[config.mk]
export PLATFORM = asap7
export DESIGN_NAME = flit_sink_flat
export DESIGN_NICKNAME = d
export VERILOG_FILES = /design/src/rtl/flit_sink_if.sv /design/src/rtl/flit_sink.sv /design/src/flat_wrapper.sv
export SDC_FILE = /design/constraint.sdc
export NUM_CORES = 1
export LEC_CHECK = 0
export BUFFER_PORTS_ARGS = -buffer_cell BUFx2_ASAP7_75t_R
export CAP_MARGIN = 10
export CELL_PAD_IN_SITES_DETAIL_PLACEMENT = 0
export CELL_PAD_IN_SITES_GLOBAL_PLACEMENT = 1
export CORE_MARGIN = 1
export CORE_UTILIZATION = 52
export CORNER = WC
export DETAILED_ROUTE_END_ITERATION = 6
export PLACE_DENSITY_LB_ADDON = 0.1
export SLEW_MARGIN = 40
export SYNTH_ARGS = -nofsm -noshare
export SYNTH_HDL_FRONTEND = slang
export SYNTH_SLANG_ARGS = --single-unit
[constraint.sdc]
# times in ps, capacitances in fF
create_clock -name clk -period 5100 [get_ports clk]
set_input_delay 510 -clock clk [delete_from_list [all_inputs] [get_ports clk]]
set_output_delay 510 -clock clk [all_outputs]
set_load 2 [all_outputs]
[src/rtl/flit_sink_if.sv]
// Flit input bus and packet/statistics outputs of flit_sink.
// master drives flits and clr; slave (the sink) drives the registered results.
interface flit_sink_if #(
    parameter int DATAW = 64,
    parameter int TYPEW = 2,
    parameter int VCHW  = 1,
    parameter int CNTW  = 32
);
    logic [TYPEW+DATAW-1:0] idata;
    logic                   ivalid;
    logic [VCHW-1:0]        ivch;
    logic                   clr;

    logic                   pkt_done;
    logic [VCHW-1:0]        pkt_vch;
    logic [7:0]             pkt_len;
    logic [DATAW-1:0]       pkt_dst;
    logic [CNTW-1:0]        flit_cnt;
    logic [CNTW-1:0]        pkt_cnt;
    logic [CNTW-1:0]        busy_cnt;
    logic [CNTW-1:0]        cyc_cnt;
    logic [CNTW-1:0]        tgl_cnt;
    logic                   err;
    logic [2:0]             err_code;

    modport master (
        output idata, ivalid, ivch, clr,
        input  pkt_done, pkt_vch, pkt_len, pkt_dst,
        input  flit_cnt, pkt_cnt, busy_cnt, cyc_cnt, tgl_cnt, err, err_code
    );

    modport slave (
        input  idata, ivalid, ivch, clr,
        output pkt_done, pkt_vch, pkt_len, pkt_dst,
        output flit_cnt, pkt_cnt, busy_cnt, cyc_cnt, tgl_cnt, err, err_code
    );
endinterface

[src/rtl/flit_sink.sv]
// Per-VC packet framing checker with saturating statistics; all outputs registered, one cycle after the flit.
// No backpressure: every flit presented with ivalid is consumed in the cycle it is sampled.
module flit_sink #(
    parameter int DATAW  = 64,
    parameter int TYPEW  = 2,
    parameter int VCHW   = 1,
    parameter int MAXLEN = 32,
    parameter int CNTW   = 32
) (
    input  logic         clk,
    input  logic         rst,
    flit_sink_if.slave   bus
);
    localparam int NVC = 2 ** VCHW;

    localparam logic [TYPEW-1:0] T_HEAD = TYPEW'(1);
    localparam logic [TYPEW-1:0] T_DATA = TYPEW'(2);
    localparam logic [TYPEW-1:0] T_TAIL = TYPEW'(3);

    typedef enum logic {
        IDLE = 1'b0,
        BODY = 1'b1
    } vc_state_t;

    typedef struct packed {
        vc_state_t        st;
        logic [7:0]       cnt;
        logic [DATAW-1:0] head;
    } vc_t;

    vc_t vc_q [NVC];
    vc_t vc_d [NVC];
    vc_t cur;

    logic [TYPEW-1:0] ftype;
    logic [DATAW-1:0] pay;
    logic             is_flit;
    logic             done_d;
    logic             err_hit;
    logic [2:0]       err_val;

    logic [DATAW-1:0] prev_q;
    logic [DATAW-1:0] diff;
    logic [CNTW-1:0]  pc;
    logic [CNTW:0]    tgl_sum;
    logic [CNTW-1:0]  tgl_nxt;

    logic             pkt_done_q;
    logic [VCHW-1:0]  pkt_vch_q;
    logic [7:0]       pkt_len_q;
    logic [DATAW-1:0] pkt_dst_q;
    logic [CNTW-1:0]  flit_cnt_q, pkt_cnt_q, busy_cnt_q, cyc_cnt_q, tgl_cnt_q;
    logic             err_q;
    logic [2:0]       err_code_q;

    function automatic logic [CNTW-1:0] sat_inc(input logic [CNTW-1:0] v);
        return (&v) ? v : v + CNTW'(1);
    endfunction

    assign ftype   = bus.idata[TYPEW+DATAW-1:DATAW];
    assign pay     = bus.idata[DATAW-1:0];
    assign cur     = vc_q[bus.ivch];
    assign is_flit = (ftype == T_HEAD) || (ftype == T_DATA) || (ftype == T_TAIL);

    // Only the addressed VC moves; any type code outside HEAD/DATA/TAIL is treated as NONE.
    always_comb begin
        vc_d    = vc_q;
        done_d  = 1'b0;
        err_hit = 1'b0;
        err_val = 3'd0;
        if (bus.ivalid) begin
            if (ftype == T_HEAD) begin
                if (cur.st == BODY) begin
                    err_hit = 1'b1;
                    err_val = 3'd1;
                end
                vc_d[bus.ivch] = '{st: BODY, cnt: 8'd0, head: pay};
            end else if (ftype == T_DATA) begin
                if (cur.st == IDLE) begin
                    err_hit = 1'b1;
                    err_val = 3'd2;
                end else if (cur.cnt == 8'(MAXLEN)) begin
                    err_hit = 1'b1;
                    err_val = 3'd4;
                    vc_d[bus.ivch].st = IDLE;
                end else begin
                    vc_d[bus.ivch].cnt = cur.cnt + 8'd1;
                end
            end else if (ftype == T_TAIL) begin
                if (cur.st == IDLE) begin
                    err_hit = 1'b1;
                    err_val = 3'd2;
                end else begin
                    vc_d[bus.ivch].st = IDLE;
                    done_d = 1'b1;
                end
            end else begin
                err_hit = 1'b1;
                err_val = 3'd3;
            end
        end
    end

    always_ff @(posedge clk or posedge rst) begin
        if (rst) begin
            for (int i = 0; i < NVC; i++) vc_q[i] <= '0;
        end else begin
            vc_q <= vc_d;
        end
    end

    assign diff = pay ^ prev_q;

    always_comb begin
        pc = '0;
        for (int i = 0; i < DATAW; i++) pc = pc + CNTW'(diff[i]);
        tgl_sum = {1'b0, tgl_cnt_q} + {1'b0, pc};
        tgl_nxt = tgl_sum[CNTW] ? '1 : tgl_sum[CNTW-1:0];
    end

    // Packet path and prev keep running through clr; only statistics and error state are cleared.
    always_ff @(posedge clk or posedge rst) begin
        if (rst) begin
            prev_q     <= '0;
            pkt_done_q <= 1'b0;
            pkt_vch_q  <= '0;
            pkt_len_q  <= '0;
            pkt_dst_q  <= '0;
            flit_cnt_q <= '0;
            pkt_cnt_q  <= '0;
            busy_cnt_q <= '0;
            cyc_cnt_q  <= '0;
            tgl_cnt_q  <= '0;
            err_q      <= 1'b0;
            err_code_q <= 3'd0;
        end else begin
            pkt_done_q <= done_d;
            if (bus.ivalid) prev_q <= pay;
            if (done_d) begin
                pkt_vch_q <= bus.ivch;
                pkt_len_q <= cur.cnt;
                pkt_dst_q <= cur.head;
            end
            if (bus.clr) begin
                flit_cnt_q <= '0;
                pkt_cnt_q  <= '0;
                busy_cnt_q <= '0;
                cyc_cnt_q  <= '0;
                tgl_cnt_q  <= '0;
                err_q      <= 1'b0;
                err_code_q <= 3'd0;
            end else begin
                cyc_cnt_q <= sat_inc(cyc_cnt_q);
                if (bus.ivalid) begin
                    busy_cnt_q <= sat_inc(busy_cnt_q);
                    tgl_cnt_q  <= tgl_nxt;
                end
                if (bus.ivalid && is_flit) flit_cnt_q <= sat_inc(flit_cnt_q);
                if (done_d) pkt_cnt_q <= sat_inc(pkt_cnt_q);
                if (err_hit) begin
                    err_q <= 1'b1;
                    if (!err_q) err_code_q <= err_val;
                end
            end
        end
    end

    assign bus.pkt_done = pkt_done_q;
    assign bus.pkt_vch  = pkt_vch_q;
    assign bus.pkt_len  = pkt_len_q;
    assign bus.pkt_dst  = pkt_dst_q;
    assign bus.flit_cnt = flit_cnt_q;
    assign bus.pkt_cnt  = pkt_cnt_q;
    assign bus.busy_cnt = busy_cnt_q;
    assign bus.cyc_cnt  = cyc_cnt_q;
    assign bus.tgl_cnt  = tgl_cnt_q;
    assign bus.err      = err_q;
    assign bus.err_code = err_code_q;
endmodule

[src/flat_wrapper.sv]
// flat-port wrapper written by rule: the top's interface ports become plain ports
module flit_sink_flat 
#(
    parameter int DATAW  = 64,
    parameter int TYPEW  = 2,
    parameter int VCHW   = 1,
    parameter int MAXLEN = 32,
    parameter int CNTW   = 32
)
  (clk, rst, bus_idata, bus_ivalid, bus_ivch, bus_clr, bus_pkt_done, bus_pkt_vch, bus_pkt_len, bus_pkt_dst, bus_flit_cnt, bus_pkt_cnt, bus_busy_cnt, bus_cyc_cnt, bus_tgl_cnt, bus_err, bus_err_code);
  flit_sink_if #(.DATAW(DATAW), .TYPEW(TYPEW), .VCHW(VCHW), .CNTW(CNTW)) bus_i ();
  input  logic clk;
  input  logic rst;
  input wire logic [$bits(bus_i.idata)-1:0] bus_idata;
  input wire logic [$bits(bus_i.ivalid)-1:0] bus_ivalid;
  input wire logic [$bits(bus_i.ivch)-1:0] bus_ivch;
  input wire logic [$bits(bus_i.clr)-1:0] bus_clr;
  output wire logic [$bits(bus_i.pkt_done)-1:0] bus_pkt_done;
  output wire logic [$bits(bus_i.pkt_vch)-1:0] bus_pkt_vch;
  output wire logic [$bits(bus_i.pkt_len)-1:0] bus_pkt_len;
  output wire logic [$bits(bus_i.pkt_dst)-1:0] bus_pkt_dst;
  output wire logic [$bits(bus_i.flit_cnt)-1:0] bus_flit_cnt;
  output wire logic [$bits(bus_i.pkt_cnt)-1:0] bus_pkt_cnt;
  output wire logic [$bits(bus_i.busy_cnt)-1:0] bus_busy_cnt;
  output wire logic [$bits(bus_i.cyc_cnt)-1:0] bus_cyc_cnt;
  output wire logic [$bits(bus_i.tgl_cnt)-1:0] bus_tgl_cnt;
  output wire logic [$bits(bus_i.err)-1:0] bus_err;
  output wire logic [$bits(bus_i.err_code)-1:0] bus_err_code;
  assign bus_i.idata = bus_idata;
  assign bus_i.ivalid = bus_ivalid;
  assign bus_i.ivch = bus_ivch;
  assign bus_i.clr = bus_clr;
  assign bus_pkt_done = bus_i.pkt_done;
  assign bus_pkt_vch = bus_i.pkt_vch;
  assign bus_pkt_len = bus_i.pkt_len;
  assign bus_pkt_dst = bus_i.pkt_dst;
  assign bus_flit_cnt = bus_i.flit_cnt;
  assign bus_pkt_cnt = bus_i.pkt_cnt;
  assign bus_busy_cnt = bus_i.busy_cnt;
  assign bus_cyc_cnt = bus_i.cyc_cnt;
  assign bus_tgl_cnt = bus_i.tgl_cnt;
  assign bus_err = bus_i.err;
  assign bus_err_code = bus_i.err_code;
  flit_sink #(.DATAW(DATAW), .TYPEW(TYPEW), .VCHW(VCHW), .MAXLEN(MAXLEN), .CNTW(CNTW)) u_core (.clk(clk), .rst(rst), .bus(bus_i));
endmodule
==> key figures <==
Routing
  – Total number of vias: 23600
  – WL/cell: 2.22 um
  – TritonRoute pass-1 iters: 4
  – Aggregate routed wire length: 7420 um
  – DRC: 0
  – Drt via density: 7.06
  – Antenna-violating nets left: 0
  – Initial DRC count: 524

Floorplan
  – Core area: 662 um^2
  – Die X: 27.8 um
  – # rows: 95
  – Initial Util: 52.5%
  – Num ports: 309
  – Die area: 776 um^2
  – Die H: 27.8 um

Setup path
  – CP startpoint kind: primary input
  – Largest stage delay, worst path: 116 ps
  – Worst setup EP type: flop
  – Worst r2r src: u_core.prev_q[0]
  – Critical path class: primary input to flop
  – Required time of the worst setup path: 5197 ps
  – CP dominant cell by count: FAx1
  – CP bufs+invs: 12
  – Worst R2R Setup Slack: 3310 ps
  – Worst-path fanout max: 22
  – Crit. Startpoint: bus_idata[0]
  – Critical-path top delay cell: FAx1
  – End of the critical path: u_core.bus.tgl_cnt[18]
  – Cell depth of the worst setup path: 32
  – CP arrival: 2176 ps
  – Worst r2r dst: u_core.bus.tgl_cnt[18]
  – CP top delay family: adder cells
  – R2r worst-path depth: 31

Global routing
  – Vias in the first global route: 21700
  – Largest net degree at the start of global routing: 81
  – Total gr overflow: 0
  – First-pass GRT wire length: 11600 um
  – Total GRT Usage: 11.4%

Synth
  – Syn Inst Count: 2367
  – Most used DFF post-synth: DFFASRHQNx1
  – Synth Cell Area: 347 um^2
  – Dominant cells by area after synthesis: DFFASRHQNx1, XNOR2x2, AO21x1
  – #FFs+latches synth: 448
  – Netlist cell types: 40
  – Ys Warns: 1
  – Top-area cell type share of the netlist area: 48.9%
  – Largest area contributor in the netlist: DFFASRHQNx1
  – Sequential area share after synthesis: 48.9%
  – Post-synthesis async set-or-reset flop share: 100%
  – Avg Cell Area, Syn: 0.147 um^2

Run
  – Max Cap Viol: 0

STA
  – Fin crit share: 40.8%
  – RSZ-0062 raised after global routing: false
  – Total negative slack: 0 ps
  – Setup Skew: 17.5 ps
  – Period minus WS final: 2079 ps
  – Setup violators final: 0
  – Worst hold margin: 80.7 ps
  – Worst slew pin tran: 190 ps
  – Max-slew headroom: 40.5%
  – Final hold violation count: 0
  – Fin. max-slew vios: 0
  – Fmax: 0.481 GHz

CTS
  – Clock latency on the worst-skew pair: 142 ps
  – CTS Buf Count: 26
  – Gates resized, CTS repair: 0
  – Clock-pin slew on the worst setup and hold paths: 24 ps
  – Clock sink total: 448
  – CTS tree: built
  – Hold_buf cts: 0
  – Post-CTS setup buffers: 0
  – H-tree depth: 1
  – Clock Path Buffers: 3
  – Clk root buf: BUFx8

Layout
  – Area grow syn2layout: 18.0%
  – Post-Layout Cell Count: 3349
  – Antenna cells: 0
  – Most frequent cells in the layout: DFFASRHQNx1, TIEHIx1, INVx1
  – Nets: 3216
  – Fin util: 61.9%
  – Share of layout cells above drive strength 1: 29.3%

Place
  – RePlAce Congestion: 0.586
  – Post-DP HPWL: 5360 um
  – Placed Cells: 3276
  – IO Port Bufs: 308

Hold path
  – Hold Crit Class: flop to flop

Status
  – Status: finished clean
final cells by class:
cell class / instances / area, um^2
fillers: 3612 / 252
repair buffers: 371 / 34.2
clock buffers: 38 / 9.83
clock inverters: 10 / 0.846
multi-input cells: 1396 / 151
tie cells: 448 / 19.6
well taps: 238 / 6.94
inverters: 400 / 17.7
flip-flops and latches: 448 / 170
layer usage:
metal / track usage, % / part of all wire (%) / up-vias / routed length [um]
M1: - / - / 8473 / -
M2: 28.6 / 38 / 13500 / 2810
M3: 22.7 / 48 / 1421 / 3570
M4: 2.33 / 10 / 245 / 747
M5: 2.68 / 4.0 / 4 / 297
M6: 0 / 0 / 0 / 0
M7: 0 / 0 / - / 0
flip-flops by register name, summed over array words and instances (netlist names):
name	count
u_core.bus.pkt_len	8
u_core.bus.tgl_cnt	32
u_core.bus.err	1
u_core.bus.pkt_vch	1
u_core.bus.cyc_cnt	32
u_core.prev_q	64
u_core.bus.pkt_cnt	32
u_core.bus.busy_cnt	32
u_core.bus.pkt_done	1
u_core.bus.flit_cnt	32
u_core.bus.pkt_dst	64
u_core.vc_q	146
u_core.bus.err_code	3
cell usage after synthesis (all sizes together), types with 44 or more instances:
| cell | instances |
|---|---|
| XNOR2 | 132 |
| BUF | 122 |
| OA211 | 76 |
| DFFASRHQN | 448 |
| AND3 | 78 |
| OR4 | 44 |
| OA21 | 84 |
| FA | 54 |
| OR2 | 49 |
| OR3 | 84 |
| AO21 | 232 |
| AND2 | 113 |
| NOR2 | 106 |
| INV | 400 |
| NAND2 | 178 |
| OAI21 | 48 |
worst reg2reg max path: cells and delay by family (launching register included):
family                     cells  stage delay [ps]
DFF                            1              103
adders and majority gates     14              904
AOI/OAI and AO/OA              2              112
xor gates and xnor gates       2              112
buffers and inverters         11              348
and+or+nand+nor                2              165
how the worst min path moves through the flow:
stage	start	end	slack (ps)	cells past startpoint
after floorplan	u_core.vc_q[69]	u_core.vc_q[69]	78	1
after global placement	u_core.vc_q[68]	u_core.vc_q[68]	80	1
after detailed placement	u_core.vc_q[68]	u_core.vc_q[68]	80	1
after CTS	u_core.vc_q[68]	u_core.vc_q[68]	81	1
after global routing	u_core.vc_q[69]	u_core.vc_q[69]	83	1
final	u_core.vc_q[68]	u_core.vc_q[68]	81	1
cells by family (layout without fill, tap and decap cells):
kind of cell             after synthesis  in the layout  share of synthesized area [%]
AND/OR/NAND/NOR                      682            682                           17.7
buffers and inverters                522            819                           7.68
AO/OA/AOI/OAI                        502            502                           15.4
flip-flops                           448            448                           48.9
XOR/XNOR                             144            144                           6.66
adder cells (fa/ha/maj)               68             68                           3.70
other                                  1            448                         0.0126
metrics by stage:
step | worst slack (ps) | area (um^2)
floorplan | 2392 | 367
global placement | 2883 | 389
detailed placement | 2871 | 394
CTS | 3011 | 404
global route | 2931 | 410
finish | 3021 | 410
Power is left out: the tool's default activity adds up to more than one toggle a clock period on the data nets, which glitch-free logic cannot reach.
